`src/rtl/key_event_pkg.sv`:
```
// Shared definitions for the key event decoder: per-key state encoding,
// key index constants and the hold-counter width helper.
package key_event_pkg;

    typedef enum logic [1:0] {
        IDLE = 2'd0,
        HOLD = 2'd1,
        LONG = 2'd2
    } key_state_e;

    localparam int KEY_MODE   = 0;
    localparam int KEY_MOVE   = 1;
    localparam int KEY_ADD    = 2;
    localparam int KEY_SWITCH = 3;

    // Counter only ever reaches max-1, so clog2 of the larger period suffices.
    function automatic int cnt_width(input int long_time, input int repeat_time);
        int m;
        m = (long_time > repeat_time) ? long_time : repeat_time;
        return (m < 2) ? 1 : $clog2(m);
    endfunction

endpackage

```
`src/rtl/key_event_fsm.sv`:
```
// One key's sample stages, press/hold/long FSM and hold counter.
// Auto-repeat in the LONG state is only built when KEY_REPEAT_EN is defined.
module key_event_fsm
    import key_event_pkg::*;
#(
    parameter int   LONG_TIME   = 50_000_000,
    parameter int   REPEAT_TIME = 10_000_000,
    parameter logic REPEAT_ON   = 1'b0
) (
    input  logic clk,
    input  logic rst_n,
    input  logic key_n,
    output logic press_pulse,
    output logic release_pulse,
    output logic long_pulse,
    output logic repeat_pulse,
    output logic busy
);

    localparam int CW = cnt_width(LONG_TIME, REPEAT_TIME);
    localparam logic [CW-1:0] LONG_LAST = CW'(LONG_TIME - 1);

    logic          d1_q, d2_q;
    logic          fall, rise;
    key_state_e    state_q, state_d;
    logic [CW-1:0] cnt_q, cnt_d;
    logic          press_q, press_d;
    logic          release_q, release_d;
    logic          long_q, long_d;
    logic          busy_q, busy_d;

    assign fall = d2_q & ~d1_q;
    assign rise = ~d2_q & d1_q;

`ifdef KEY_REPEAT_EN
    localparam logic [CW-1:0] REP_LAST = CW'(REPEAT_TIME - 1);
    logic repeat_q, repeat_d;
`else
    logic unused_repeat_on;
    assign unused_repeat_on = REPEAT_ON;
`endif

    always_comb begin
        state_d   = state_q;
        cnt_d     = cnt_q;
        press_d   = 1'b0;
        release_d = 1'b0;
        long_d    = 1'b0;
`ifdef KEY_REPEAT_EN
        repeat_d  = 1'b0;
`endif
        case (state_q)
            IDLE: begin
                if (fall) begin
                    press_d = 1'b1;
                    cnt_d   = '0;
                    state_d = HOLD;
                end
            end
            HOLD: begin
                // A release on the terminal-count cycle wins over long_pulse.
                if (rise) begin
                    release_d = 1'b1;
                    cnt_d     = '0;
                    state_d   = IDLE;
                end else if (cnt_q == LONG_LAST) begin
                    long_d  = 1'b1;
                    cnt_d   = '0;
                    state_d = LONG;
                end else begin
                    cnt_d = cnt_q + CW'(1);
                end
            end
            LONG: begin
                if (rise) begin
                    release_d = 1'b1;
                    cnt_d     = '0;
                    state_d   = IDLE;
                end else begin
`ifdef KEY_REPEAT_EN
                    if (REPEAT_ON) begin
                        if (cnt_q == REP_LAST) begin
                            repeat_d = 1'b1;
                            cnt_d    = '0;
                        end else begin
                            cnt_d = cnt_q + CW'(1);
                        end
                    end else begin
                        cnt_d = '0;
                    end
`else
                    cnt_d = '0;
`endif
                end
            end
            default: begin
                state_d = IDLE;
                cnt_d   = '0;
            end
        endcase
        busy_d = (state_d != IDLE);
    end

    // Sample stages reset to the released level so a key held through reset
    // is seen as a fresh press afterwards.
    always_ff @(posedge clk) begin
        if (!rst_n) begin
            d1_q      <= 1'b1;
            d2_q      <= 1'b1;
            state_q   <= IDLE;
            cnt_q     <= '0;
            press_q   <= 1'b0;
            release_q <= 1'b0;
            long_q    <= 1'b0;
            busy_q    <= 1'b0;
`ifdef KEY_REPEAT_EN
            repeat_q  <= 1'b0;
`endif
        end else begin
            d1_q      <= key_n;
            d2_q      <= d1_q;
            state_q   <= state_d;
            cnt_q     <= cnt_d;
            press_q   <= press_d;
            release_q <= release_d;
            long_q    <= long_d;
            busy_q    <= busy_d;
`ifdef KEY_REPEAT_EN
            repeat_q  <= repeat_d;
`endif
        end
    end

    assign press_pulse   = press_q;
    assign release_pulse = release_q;
    assign long_pulse    = long_q;
    assign busy          = busy_q;
`ifdef KEY_REPEAT_EN
    assign repeat_pulse  = repeat_q;
`else
    assign repeat_pulse  = 1'b0;
`endif

endmodule

```
`src/rtl/key_event_decoder.sv`:
```
// Turns the four debounced active-low key levels into press/release/long/repeat
// pulses. Auto-repeat (gated per key by REPEAT_MASK) requires KEY_REPEAT_EN.
module key_event_decoder
    import key_event_pkg::*;
#(
    parameter int         LONG_TIME   = 50_000_000,
    parameter int         REPEAT_TIME = 10_000_000,
    parameter logic [3:0] REPEAT_MASK = 4'b0100
) (
    input  logic       clk,
    input  logic       rst_n,
    input  logic       filter_mode_key,
    input  logic       filter_move_key,
    input  logic       filter_add_key,
    input  logic       filter_switch_key,
    output logic [3:0] press_pulse,
    output logic [3:0] release_pulse,
    output logic [3:0] long_pulse,
    output logic [3:0] repeat_pulse,
    output logic       key_busy
);

    logic [3:0] key_n;
    logic [3:0] busy;

    assign key_n[KEY_MODE]   = filter_mode_key;
    assign key_n[KEY_MOVE]   = filter_move_key;
    assign key_n[KEY_ADD]    = filter_add_key;
    assign key_n[KEY_SWITCH] = filter_switch_key;

    for (genvar gi = 0; gi < 4; gi++) begin : g_key
        key_event_fsm #(
            .LONG_TIME  (LONG_TIME),
            .REPEAT_TIME(REPEAT_TIME),
            .REPEAT_ON  (REPEAT_MASK[gi])
        ) u_fsm (
            .clk          (clk),
            .rst_n        (rst_n),
            .key_n        (key_n[gi]),
            .press_pulse  (press_pulse[gi]),
            .release_pulse(release_pulse[gi]),
            .long_pulse   (long_pulse[gi]),
            .repeat_pulse (repeat_pulse[gi]),
            .busy         (busy[gi])
        );
    end

    assign key_busy = |busy;

endmodule

```
`config.mk`:
```
export PLATFORM = ihp-sg13g2
export DESIGN_NAME = key_event_decoder
export DESIGN_NICKNAME = d
export VERILOG_FILES = /design/src/rtl/key_event_pkg.sv /design/src/rtl/key_event_fsm.sv /design/src/rtl/key_event_decoder.sv
export SDC_FILE = /design/constraint.sdc
export NUM_CORES = 1
export LEC_CHECK = 0
export ABC_CLOCK_PERIOD_IN_PS = 2600
export CAP_MARGIN = 20
export CORE_MARGIN = 20
export CORE_UTILIZATION = 47
export DETAILED_ROUTE_END_ITERATION = 8
export DONT_BUFFER_PORTS = 1
export HOLD_SLACK_MARGIN = 0.1
export SYNTH_ARGS = -nofsm -noshare
export SYNTH_HDL_FRONTEND = slang
export SYNTH_SLANG_ARGS = --single-unit
```
`constraint.sdc`:
```
create_clock -name clk -period 2.6 [get_ports clk]
set_input_delay 0.26 -clock clk [delete_from_list [all_inputs] [get_ports clk]]
set_output_delay 0.26 -clock clk [all_outputs]
set_load 0.02 [all_outputs]
```
==> results of run 1 <==
layout make-up:
class,count,area (um^2)
Fill cell,1578,12400
Tie cell,140,1020
Inverter,44,240
Sequential cell,136,6660
Clock buffer,49,1500
Multi-Input combinational cell,625,6180
Clock inverter,8,43.5
Timing Repair Buffer,45,417
registers in the layout, summed over array words and instances (netlist names):
| name | cells |
|---|---|
| g_key.u_fsm.d2_q | 4 |
| g_key.u_fsm.press_pulse | 4 |
| g_key.u_fsm.d1_q | 4 |
| g_key.u_fsm.release_pulse | 4 |
| g_key.u_fsm.busy | 4 |
| g_key.u_fsm.long_pulse | 4 |
| g_key.u_fsm.state_q | 8 |
| g_key.u_fsm.cnt_q | 104 |
Yosys cell counts, drive strengths merged (4+ instances only):
master  number  area [um^2]
dfrbpq     136         6660
a21oi       44          405
buf         81          757
inv         44          240
nor2b       13          118
nand3b      15          191
nand4       56          610
xnor2       16          232
or3          9          114
and3        22          279
or2          8         72.6
nor3        21          220
or4          6         87.1
nand2       67          486
and4         8          116
xor2        27          392
o21ai       41          372
a22oi       19          206
nand3       71          644
nor2        96          708
mux2         4         72.6
a21o        10          127
nand2b      29          263
and2        16          145
nor4        26          305
worst max-delay path, cell delays in order, from the launching register on:
cell and delay (ns):
dfrbpq_1 0.23, nand4_1 0.20, nor4_1 0.48, buf_1 0.20, buf_1 0.15, and4_1 0.19
nand4_1 0.11, nand3_1 0.07
kinds of logic (layout without fill, tap and decap cells):
kind of cell / after synthesis / after routing
simple gates: 463 / 463
flops: 136 / 136
buf+inv: 125 / 146
compound gates: 115 / 115
xor+xnor: 43 / 43
mux: 4 / 4
other cells: 2 / 140
where the power goes:
group	total, mW	internal, mW	switching (mW)
Combinational	0.201	0.0623	0.139
Sequential	2.92	2.89	0.0289
Clock	2.59	1.83	0.762
Total	5.71	4.78	0.929
layer usage:
layer	GRT usage [%]	share of wire [%]	vias up
Metal1	-	-	3337
Metal2	16.2	53	2726
Metal3	10.7	45	80
Metal4	0	1.9	3
Metal5	0	0.046	-
through the flow:
stage,util (%),hold WS [ns],setup slack [ns]
floorplan,-,0.281,1.36
global placement,50.3,0.302,0.942
detailed placement,50.3,0.310,0.879
CTS,56.3,0.106,0.865
global route,56.4,0.124,0.693
finish,56.4,0.103,0.851
how the worst max path moves through the flow:
stage | slack (ns) | endpoint
3_3_place_gp | 0.94 | g_key[1].u_fsm.cnt_q[20]
5_1_grt | 0.69 | g_key[0].u_fsm.cnt_q[23]
3_5_place_dp | 0.88 | g_key[0].u_fsm.cnt_q[23]
4_1_cts | 0.86 | g_key[0].u_fsm.cnt_q[23]
6_report | 0.85 | g_key[1].u_fsm.cnt_q[20]
2_1_floorplan | 1.36 | g_key[2].u_fsm.cnt_q[22]
repair_timing:
item                                   4_1_cts  5_1_grt
hold buffers                                10        0
setup buffers                                0        0
endpoints found under the hold margin       26        0
==> flow_summary.ini, run 1 <==
[route]
vias_per_cell = 5.87
drc = 0
routed-wl-metal3_um = 9800
drt_iter0_drc = 257
wl_metal2_um = 11400
wl_um = 21600
route.metal4.wl_um = 404
drt-pass1-iter-count = 4
routedWlPerCell_um = 20.7
ant_nets = 0
num_vias = 6146

[layout]
postLayoutCellArea_mm2 = 0.0161
nets = 1047
diodes = 0
areaGrowthSynthToFinish_pct = 16.0
layout-drive-gt1-share_pct = 5.64
fin_cells = 1047
final_cell_mix = 136 x dfrbpq_1, 136 x tiehi, 93 x nor2_1, 71 x nand3_1, 67 x nand2_1

[timing]
drv_fanout = 1
fin_worst_skew_ns = 0.00714
rsz0062_at_grt = false
fmax_mhz = 572
relSlewSlack_pct = 80.1
fin_tns_setup_ns = 0
min_period_ns = 1.75
setup_violations = 0
hold_violations = 0
slew_violations = 0
tightest_slew_ns = 0.500
period_share_pct = 67.3

[power_and_ir_drop]
power_mw = 5.71
leakagePower_nw = 853
ir_drop_mv = 3.32
power_density_mw_per_mm2 = 356

[logic_synthesis]
synth-simple-area-share_pct = 31.5
ys.flop_type = dfrbpq_1
syn_avg_cell_area_um2 = 15.6
synth-compound-area-share_pct = 8.12
synth_comb_area_leader = simple AND/OR/NAND/NOR gates
synth_warnings = 1
ys_seq_area_share_pct = 48.1
syn-cell-area_mm2 = 0.0139
syn_inst = 888
synth_seq_cells = 136
synth_xor_area_share_pct = 4.51
muxShareOfSynthArea_pct = 0.524
ys_types = 35

[critical_path]
worst_setup_path_end_kind = register
r2r_setup_slack_ns = 0.85
crit_fanout = 7
setup.worst_path.start = g_key[1].u_fsm.cnt_q[3]
regToRegEndpoint = g_key[1].u_fsm.cnt_q[20]
start_kind = register
r2r_start = g_key[1].u_fsm.cnt_q[3]
worstPathRequired_ns = 2.85
cp_data_arrival_time_ns = 2.00
r2r_cells = 7
crit_type = reg2reg

[run_status]
violations = fanout limit
outcome = finished with violations

[die]
io_pins = 23
core_mm2 = 0.0285
die_area_mm2 = 0.0448
initial_core_util_pct = 48.6
die_w_um = 212
taps = 0
fp-row-count = 44
die_height_um = 212

[place]
placement.cell_area_mm2 = 0.0143
dp_cells = 978
hpwl_um = 15100
gp_congestion = 0.470
portBuffers = 0

[worst_hold_path]
hold_path_end = g_key[0].u_fsm.cnt_q[4]
holdCritStartpoint = rst_n
worstHoldPathType = in2reg
min_path_cells = 2

[grt]
grt_pass1_wl_um = 35800
antenna_found_initial = 0
grt_max_degree = 19
grtUsageTotal_pct = 6.56
gr-total-overflow = 0
grt_pass1_vias = 6219

[cts]
path_clk_slew_ns = 0.03
cts-root-buf = buf_8
cts_num_sinks = 136
cts_buffers = 49
clkLatencyLatePin_ns = 0.37
htreeDepth = 5
clock_path_buffers = 3
cts_tree = built
post_cts_resized = 0

[run]
maxCapViolations = 0
(Power assumes the default switching activity.)
==> inputs of run 2 (changes only) <==
--- a/config.mk
+++ b/config.mk
@@ -5,13 +5,14 @@
 export SDC_FILE = /design/constraint.sdc
 export NUM_CORES = 1
 export LEC_CHECK = 0
-export ABC_CLOCK_PERIOD_IN_PS = 2600
+export ABC_CLOCK_PERIOD_IN_PS = 1500
 export CAP_MARGIN = 20
 export CORE_MARGIN = 20
 export CORE_UTILIZATION = 47
 export DETAILED_ROUTE_END_ITERATION = 8
 export DONT_BUFFER_PORTS = 1
 export HOLD_SLACK_MARGIN = 0.1
+export PLACE_DENSITY = 0.66
 export SYNTH_ARGS = -nofsm -noshare
 export SYNTH_HDL_FRONTEND = slang
 export SYNTH_SLANG_ARGS = --single-unit
==> constraint.sdc (replaced) <==
create_clock -name clk -period 1.5 [get_ports clk]
set_input_delay 0.15 -clock clk [delete_from_list [all_inputs] [get_ports clk]]
set_output_delay 0.15 -clock clk [all_outputs]
set_load 0.02 [all_outputs]
==> flow_summary.ini, run 2 (synthesized netlist as in run 1, its figures left out) <==
[power_and_ir_drop]
ir_drop_mv = 15.7
p_clk_share_pct = 45.2
power_mw = 9.89
power_frac_comb_pct = 3.6
seq_power_share_pct = 51.2
switching_share_pct = 16.1
p_int_mw = 8.29
power_switching_mw = 1.59
leakagePower_nw = 835
power_density_mw_per_mm2 = 606

[layout]
final_core_util_pct = 57.3
reg_top3 = g_key.u_fsm.cnt_q: 104 flops, g_key.u_fsm.state_q: 8 flops
areaGrowthSynthToFinish_pct = 17.8
final_cell_mix = 136 x dfrbpq_1, 136 x tiehi, 93 x nor2_1, 71 x nand3_1, 67 x nand2_1
nets = 1084
top_register = g_key.u_fsm.cnt_q
layout-drive-gt1-share_pct = 6.46
fin_cells = 1084
largest_reg_flops = 104
postLayoutCellArea_mm2 = 0.0163
diodes = 0

[cts]
cts_buffers = 49
clock_path_buffers = 3
cts_num_sinks = 136
path_clk_slew_ns = 0.02
htreeDepth = 5
cts-root-buf = buf_8
clkLatencyLatePin_ns = 0.37
cts_tree = built

[timing]
finalWorstSetupSlack_ns = 0.124
setup_violations = 0
slew_violations = 0
min_period_ns = 1.38
fmax_mhz = 727
relSlewSlack_pct = 86.1
drv_fanout = 1
rsz0062_at_grt = false
tightest_slew_ns = 0.349
fin_worst_skew_ns = 0.0118
fin_tns_setup_ns = 0
hold_violations = 0
hold_ws_ns = 0.0909
period_share_pct = 91.7

[critical_path]
cp_num_buf_inv = 1
worstPathRequired_ns = 1.74
r2r_cells = 6
start_kind = register
r2r_setup_slack_ns = 0.12
path_depth = 6
r2r_start = g_key[3].u_fsm.cnt_q[1]
worst_setup_path_end_kind = register
regToRegEndpoint = g_key[3].u_fsm.cnt_q[17]
cp_data_arrival_time_ns = 1.62
crit_type = reg2reg
path_delay_family = simple AND/OR/NAND/NOR gates
cp_slowest_cell = and4_1
cp_slowest_stage_delay_ns = 0.23
crit_chain = and4_1, nand3_1, or2_1, buf_4, or4_1, a21oi_1
crit_fanout = 8

[route]
drc = 0
routedWlPerCell_um = 19.9
wl_metal2_um = 11400
drt-pass1-iter-count = 4
route.metal4.wl_um = 510
num_vias = 6197
routed-wl-metal3_um = 9650
wl_um = 21500
ant_nets = 0
vias_per_cell = 5.72
drt_iter0_drc = 288

[worst_hold_path]
min_path_cells = 3
worstHoldPathType = in2reg
holdCritStartpoint = rst_n
hold_path_end = g_key[2].u_fsm.busy

[place]
portBuffers = 0
gp_congestion = 0.475
hpwl_um = 15800
preCtsSetupSlack_ns = 0.0604
placement.cell_area_mm2 = 0.0146
dp_cells = 1013

[run]
maxCapViolations = 0

[die]
io_pins = 23
initial_core_util_pct = 48.6
fp-row-count = 44
die_height_um = 212
core_mm2 = 0.0285
taps = 0
die_area_mm2 = 0.0448
die_w_um = 212

[grt]
grtUsageTotal_pct = 6.64
grt_pass1_wl_um = 36300
gr-total-overflow = 0
antenna_found_initial = 0
grt_max_degree = 26
grt_pass1_vias = 6302

[run_status]
violations = fanout limit
outcome = finished with violations
[run 2: cell count changes in the layout (fill, tap and decap cells not counted), sizes merged]
cell and change:
buf +42, dlygate4sd3 -5
[run 2: what timing repair did]
| action | CTS | global route |
|---|---|---|
| gates resized for setup | 0 | 2 |
| endpoints found under the setup margin | 0 | 28 |
| hold endpoints to repair | 50 | 0 |
| setup buffers | 0 | 6 |
| hold buffers | 5 | 0 |
[run 2: routing by layer]
layer	part of all wire, %	GRT usage, %
Metal5	0	0
Metal4	2.4	0.119
Metal3	45	10.7
Metal2	53	16.4
[run 2: worst max path at each step]
stage | startpoint | endpoint | slack [ns]
floorplan | g_key[2].u_fsm.cnt_q[4] | g_key[2].u_fsm.cnt_q[22] | 0.26
global placement | g_key[2].u_fsm.cnt_q[3] | g_key[2].u_fsm.cnt_q[13] | 0.15
detailed placement | g_key[2].u_fsm.cnt_q[3] | g_key[2].u_fsm.cnt_q[13] | 0.06
CTS | g_key[2].u_fsm.cnt_q[3] | g_key[2].u_fsm.cnt_q[13] | 0.04
global route | g_key[2].u_fsm.cnt_q[21] | g_key[2].u_fsm.cnt_q[13] | 0.007
finish | g_key[3].u_fsm.cnt_q[1] | g_key[3].u_fsm.cnt_q[17] | 0.12
[run 2: layout make-up]
| cell class | instances | area [um^2] |
|---|---|---|
| Clock buffer | 49 | 1500 |
| Tie cell | 140 | 1020 |
| Multi-Input combinational cell | 625 | 6180 |
| Sequential cell | 136 | 6660 |
| Fill cell | 1575 | 12200 |
| Timing Repair Buffer | 82 | 671 |
| Inverter | 44 | 240 |
| Clock inverter | 8 | 43.5 |
[run 2: power groups by stage]
| stage | combinational [mW] | clock [mW] | sequential [mW] |
|---|---|---|---|
| 5_1_grt | 0.409 | 4.72 | 5.07 |
| 2_1_floorplan | 0.283 | 0 | 5.08 |
| 3_5_place_dp | 0.333 | 0 | 5.10 |
| 6_report | 0.354 | 4.47 | 5.06 |
| 3_3_place_gp | 0.330 | 0 | 5.10 |
| 4_1_cts | 0.349 | 4.55 | 5.06 |
[run 2: worst register-to-register path, stage delays in order, from the launching register on]
cell      delay, ns
dfrbpq_1       0.22
and4_1         0.23
nand3_1        0.23
or2_1          0.22
buf_4          0.12
or4_1          0.16
a21oi_1        0.07
==> inputs of run 3 (changes only) <==
--- a/config.mk
+++ b/config.mk
@@ -13,6 +13,7 @@
 export DONT_BUFFER_PORTS = 1
 export HOLD_SLACK_MARGIN = 0.1
 export PLACE_DENSITY = 0.66
+export REMOVE_ABC_BUFFERS = 1
 export SYNTH_ARGS = -nofsm -noshare
 export SYNTH_HDL_FRONTEND = slang
 export SYNTH_SLANG_ARGS = --single-unit
==> flow_summary.ini, run 3 (synthesized netlist as in run 1, its figures left out) <==
[power_and_ir_drop]
leakagePower_nw = 838
power_mw = 9.95
ir_drop_mv = 9.13
power_density_mw_per_mm2 = 603

[route]
drt_iter0_drc = 348
drt-pass1-iter-count = 5
num_vias = 6396
ant_nets = 0
routedWlPerCell_um = 20.7
vias_per_cell = 5.88
wl_um = 22500
drc = 0

[die]
io_pins = 23
core_mm2 = 0.0285
fp-row-count = 44
die_height_um = 212
die_w_um = 212
initial_core_util_pct = 48.6
die_area_mm2 = 0.0448
taps = 0

[grt]
grt_pass1_vias = 6362
grtUsageTotal_pct = 6.82
antenna_found_initial = 0
grt_pass1_wl_um = 37200
gr-total-overflow = 0
grt_max_degree = 18

[layout]
areaGrowthSynthToFinish_pct = 19.1
nets = 1087
diodes = 0
layout-drive-gt1-share_pct = 6.99
largest_reg_flops = 104
final_cell_mix = 136 x dfrbpq_1, 136 x tiehi, 93 x nor2_1, 71 x nand3_1, 67 x nand2_1
reg_top3 = g_key.u_fsm.cnt_q: 104 flops, g_key.u_fsm.state_q: 8 flops
top_register = g_key.u_fsm.cnt_q
final_core_util_pct = 57.9

[cts]
htreeDepth = 5
clkLatencyLatePin_ns = 0.37
cts_buffers = 49
cts-root-buf = buf_8
cts_num_sinks = 136
cts_tree = built
path_clk_slew_ns = 0.03
clock_path_buffers = 3

[timing]
finalWorstSetupSlack_ns = 0.0573
fin_tns_setup_ns = 0
drv_fanout = 1
relSlewSlack_pct = 85.8
setup_violations = 0
min_period_ns = 1.44
period_share_pct = 96.2
slew_violations = 0
fmax_mhz = 693
hold_violations = 0
tightest_slew_ns = 0.357
fin_worst_skew_ns = 0.00836

[worst_hold_path]
holdCritStartpoint = rst_n
hold_path_end = g_key[2].u_fsm.d1_q
min_path_cells = 2
worstHoldPathType = in2reg

[critical_path]
r2r_start = g_key[0].u_fsm.cnt_q[0]
worst_setup_path_end_kind = register
crit_type = reg2reg
crit_chain = nand4_1, buf_2, a21oi_1, nor2b_1, a21o_1, and3_1, dlygate4sd3_1
cp_data_arrival_time_ns = 1.70
r2r_setup_slack_ns = 0.06
start_kind = register
cp_slowest_stage_delay_ns = 0.36
path_delay_family = buffers and inverters
cp_num_buf_inv = 2
regToRegEndpoint = g_key[0].u_fsm.cnt_q[8]
r2r_cells = 7
crit_fanout = 6
cp_slowest_cell = dlygate4sd3_1
worstPathRequired_ns = 1.75

[place]
hpwl_um = 15800
preCtsSetupSlack_ns = 0.0826
portBuffers = 0
gp_congestion = 0.466

[run]
maxCapViolations = 0

[run_status]
outcome = finished with violations
violations = fanout limit
## run 3: how the worst max path moves through the flow
stage	from	to	slack, ns	cells past startpoint
finish	g_key[0].u_fsm.cnt_q[0]	g_key[0].u_fsm.cnt_q[8]	0.06	7
global route	g_key[0].u_fsm.cnt_q[0]	g_key[0].u_fsm.cnt_q[8]	-0.01	7
CTS	rst_n	g_key[2].u_fsm.cnt_q[22]	0.004	7
detailed placement	g_key[1].u_fsm.cnt_q[4]	g_key[1].u_fsm.cnt_q[20]	0.08	7
global placement	g_key[1].u_fsm.cnt_q[3]	g_key[1].u_fsm.cnt_q[20]	0.12	7
floorplan	g_key[2].u_fsm.cnt_q[4]	g_key[2].u_fsm.state_q[1]	-0.42	5
## run 3: layout make-up
| cell class | count | area (um^2) |
|---|---|---|
| Tie cell | 140 | 1020 |
| Fill cell | 1508 | 12000 |
| Sequential cell | 136 | 6660 |
| Clock buffer | 49 | 1500 |
| Clock inverter | 8 | 43.5 |
| Timing Repair Buffer | 85 | 836 |
| Multi-Input combinational cell | 625 | 6200 |
| Inverter | 44 | 241 |
## run 3: what timing repair did
action / CTS / global route
hold endpoints to repair: 49 / 0
gates resized for setup: 0 / 5
setup endpoints to repair: 0 / 61
setup buffers: 0 / 5
hold buffers: 19 / 0
## run 3: metal layers
| metal | vias to the layer above | wire length [um] | track usage [%] |
|---|---|---|---|
| Metal5 | - | 20 | 0 |
| Metal4 | 2 | 535 | 0.0297 |
| Metal3 | 114 | 9570 | 10.8 |
| Metal2 | 2866 | 12300 | 17.2 |
| Metal1 | 3414 | - | - |
## run 3: power breakdown
| part | switching, mW | total, mW | internal (mW) |
|---|---|---|---|
| logic | 0.242 | 0.364 | 0.122 |
| clock network | 1.34 | 4.52 | 3.17 |
| registers | 0.0523 | 5.06 | 5.01 |
## run 3: through the flow
step | area (um^2) | instances | hold WS (ns)
detailed placement | 14600 | 1005 | 0.246
finish | 16500 | 1087 | 0.216
floorplan | 14100 | 945 | 0.219
global route | 16500 | 1087 | 0.194
global placement | 14600 | 1005 | 0.246
CTS | 16400 | 1081 | 0.211
## run 3: worst register-to-register path, stage by stage (launching register included)
cell and delay (ns):
dfrbpq_1 0.23, nand4_1 0.13, buf_2 0.12, a21oi_1 0.08, nor2b_1 0.16, a21o_1 0.13
and3_1 0.11, dlygate4sd3_1 0.36
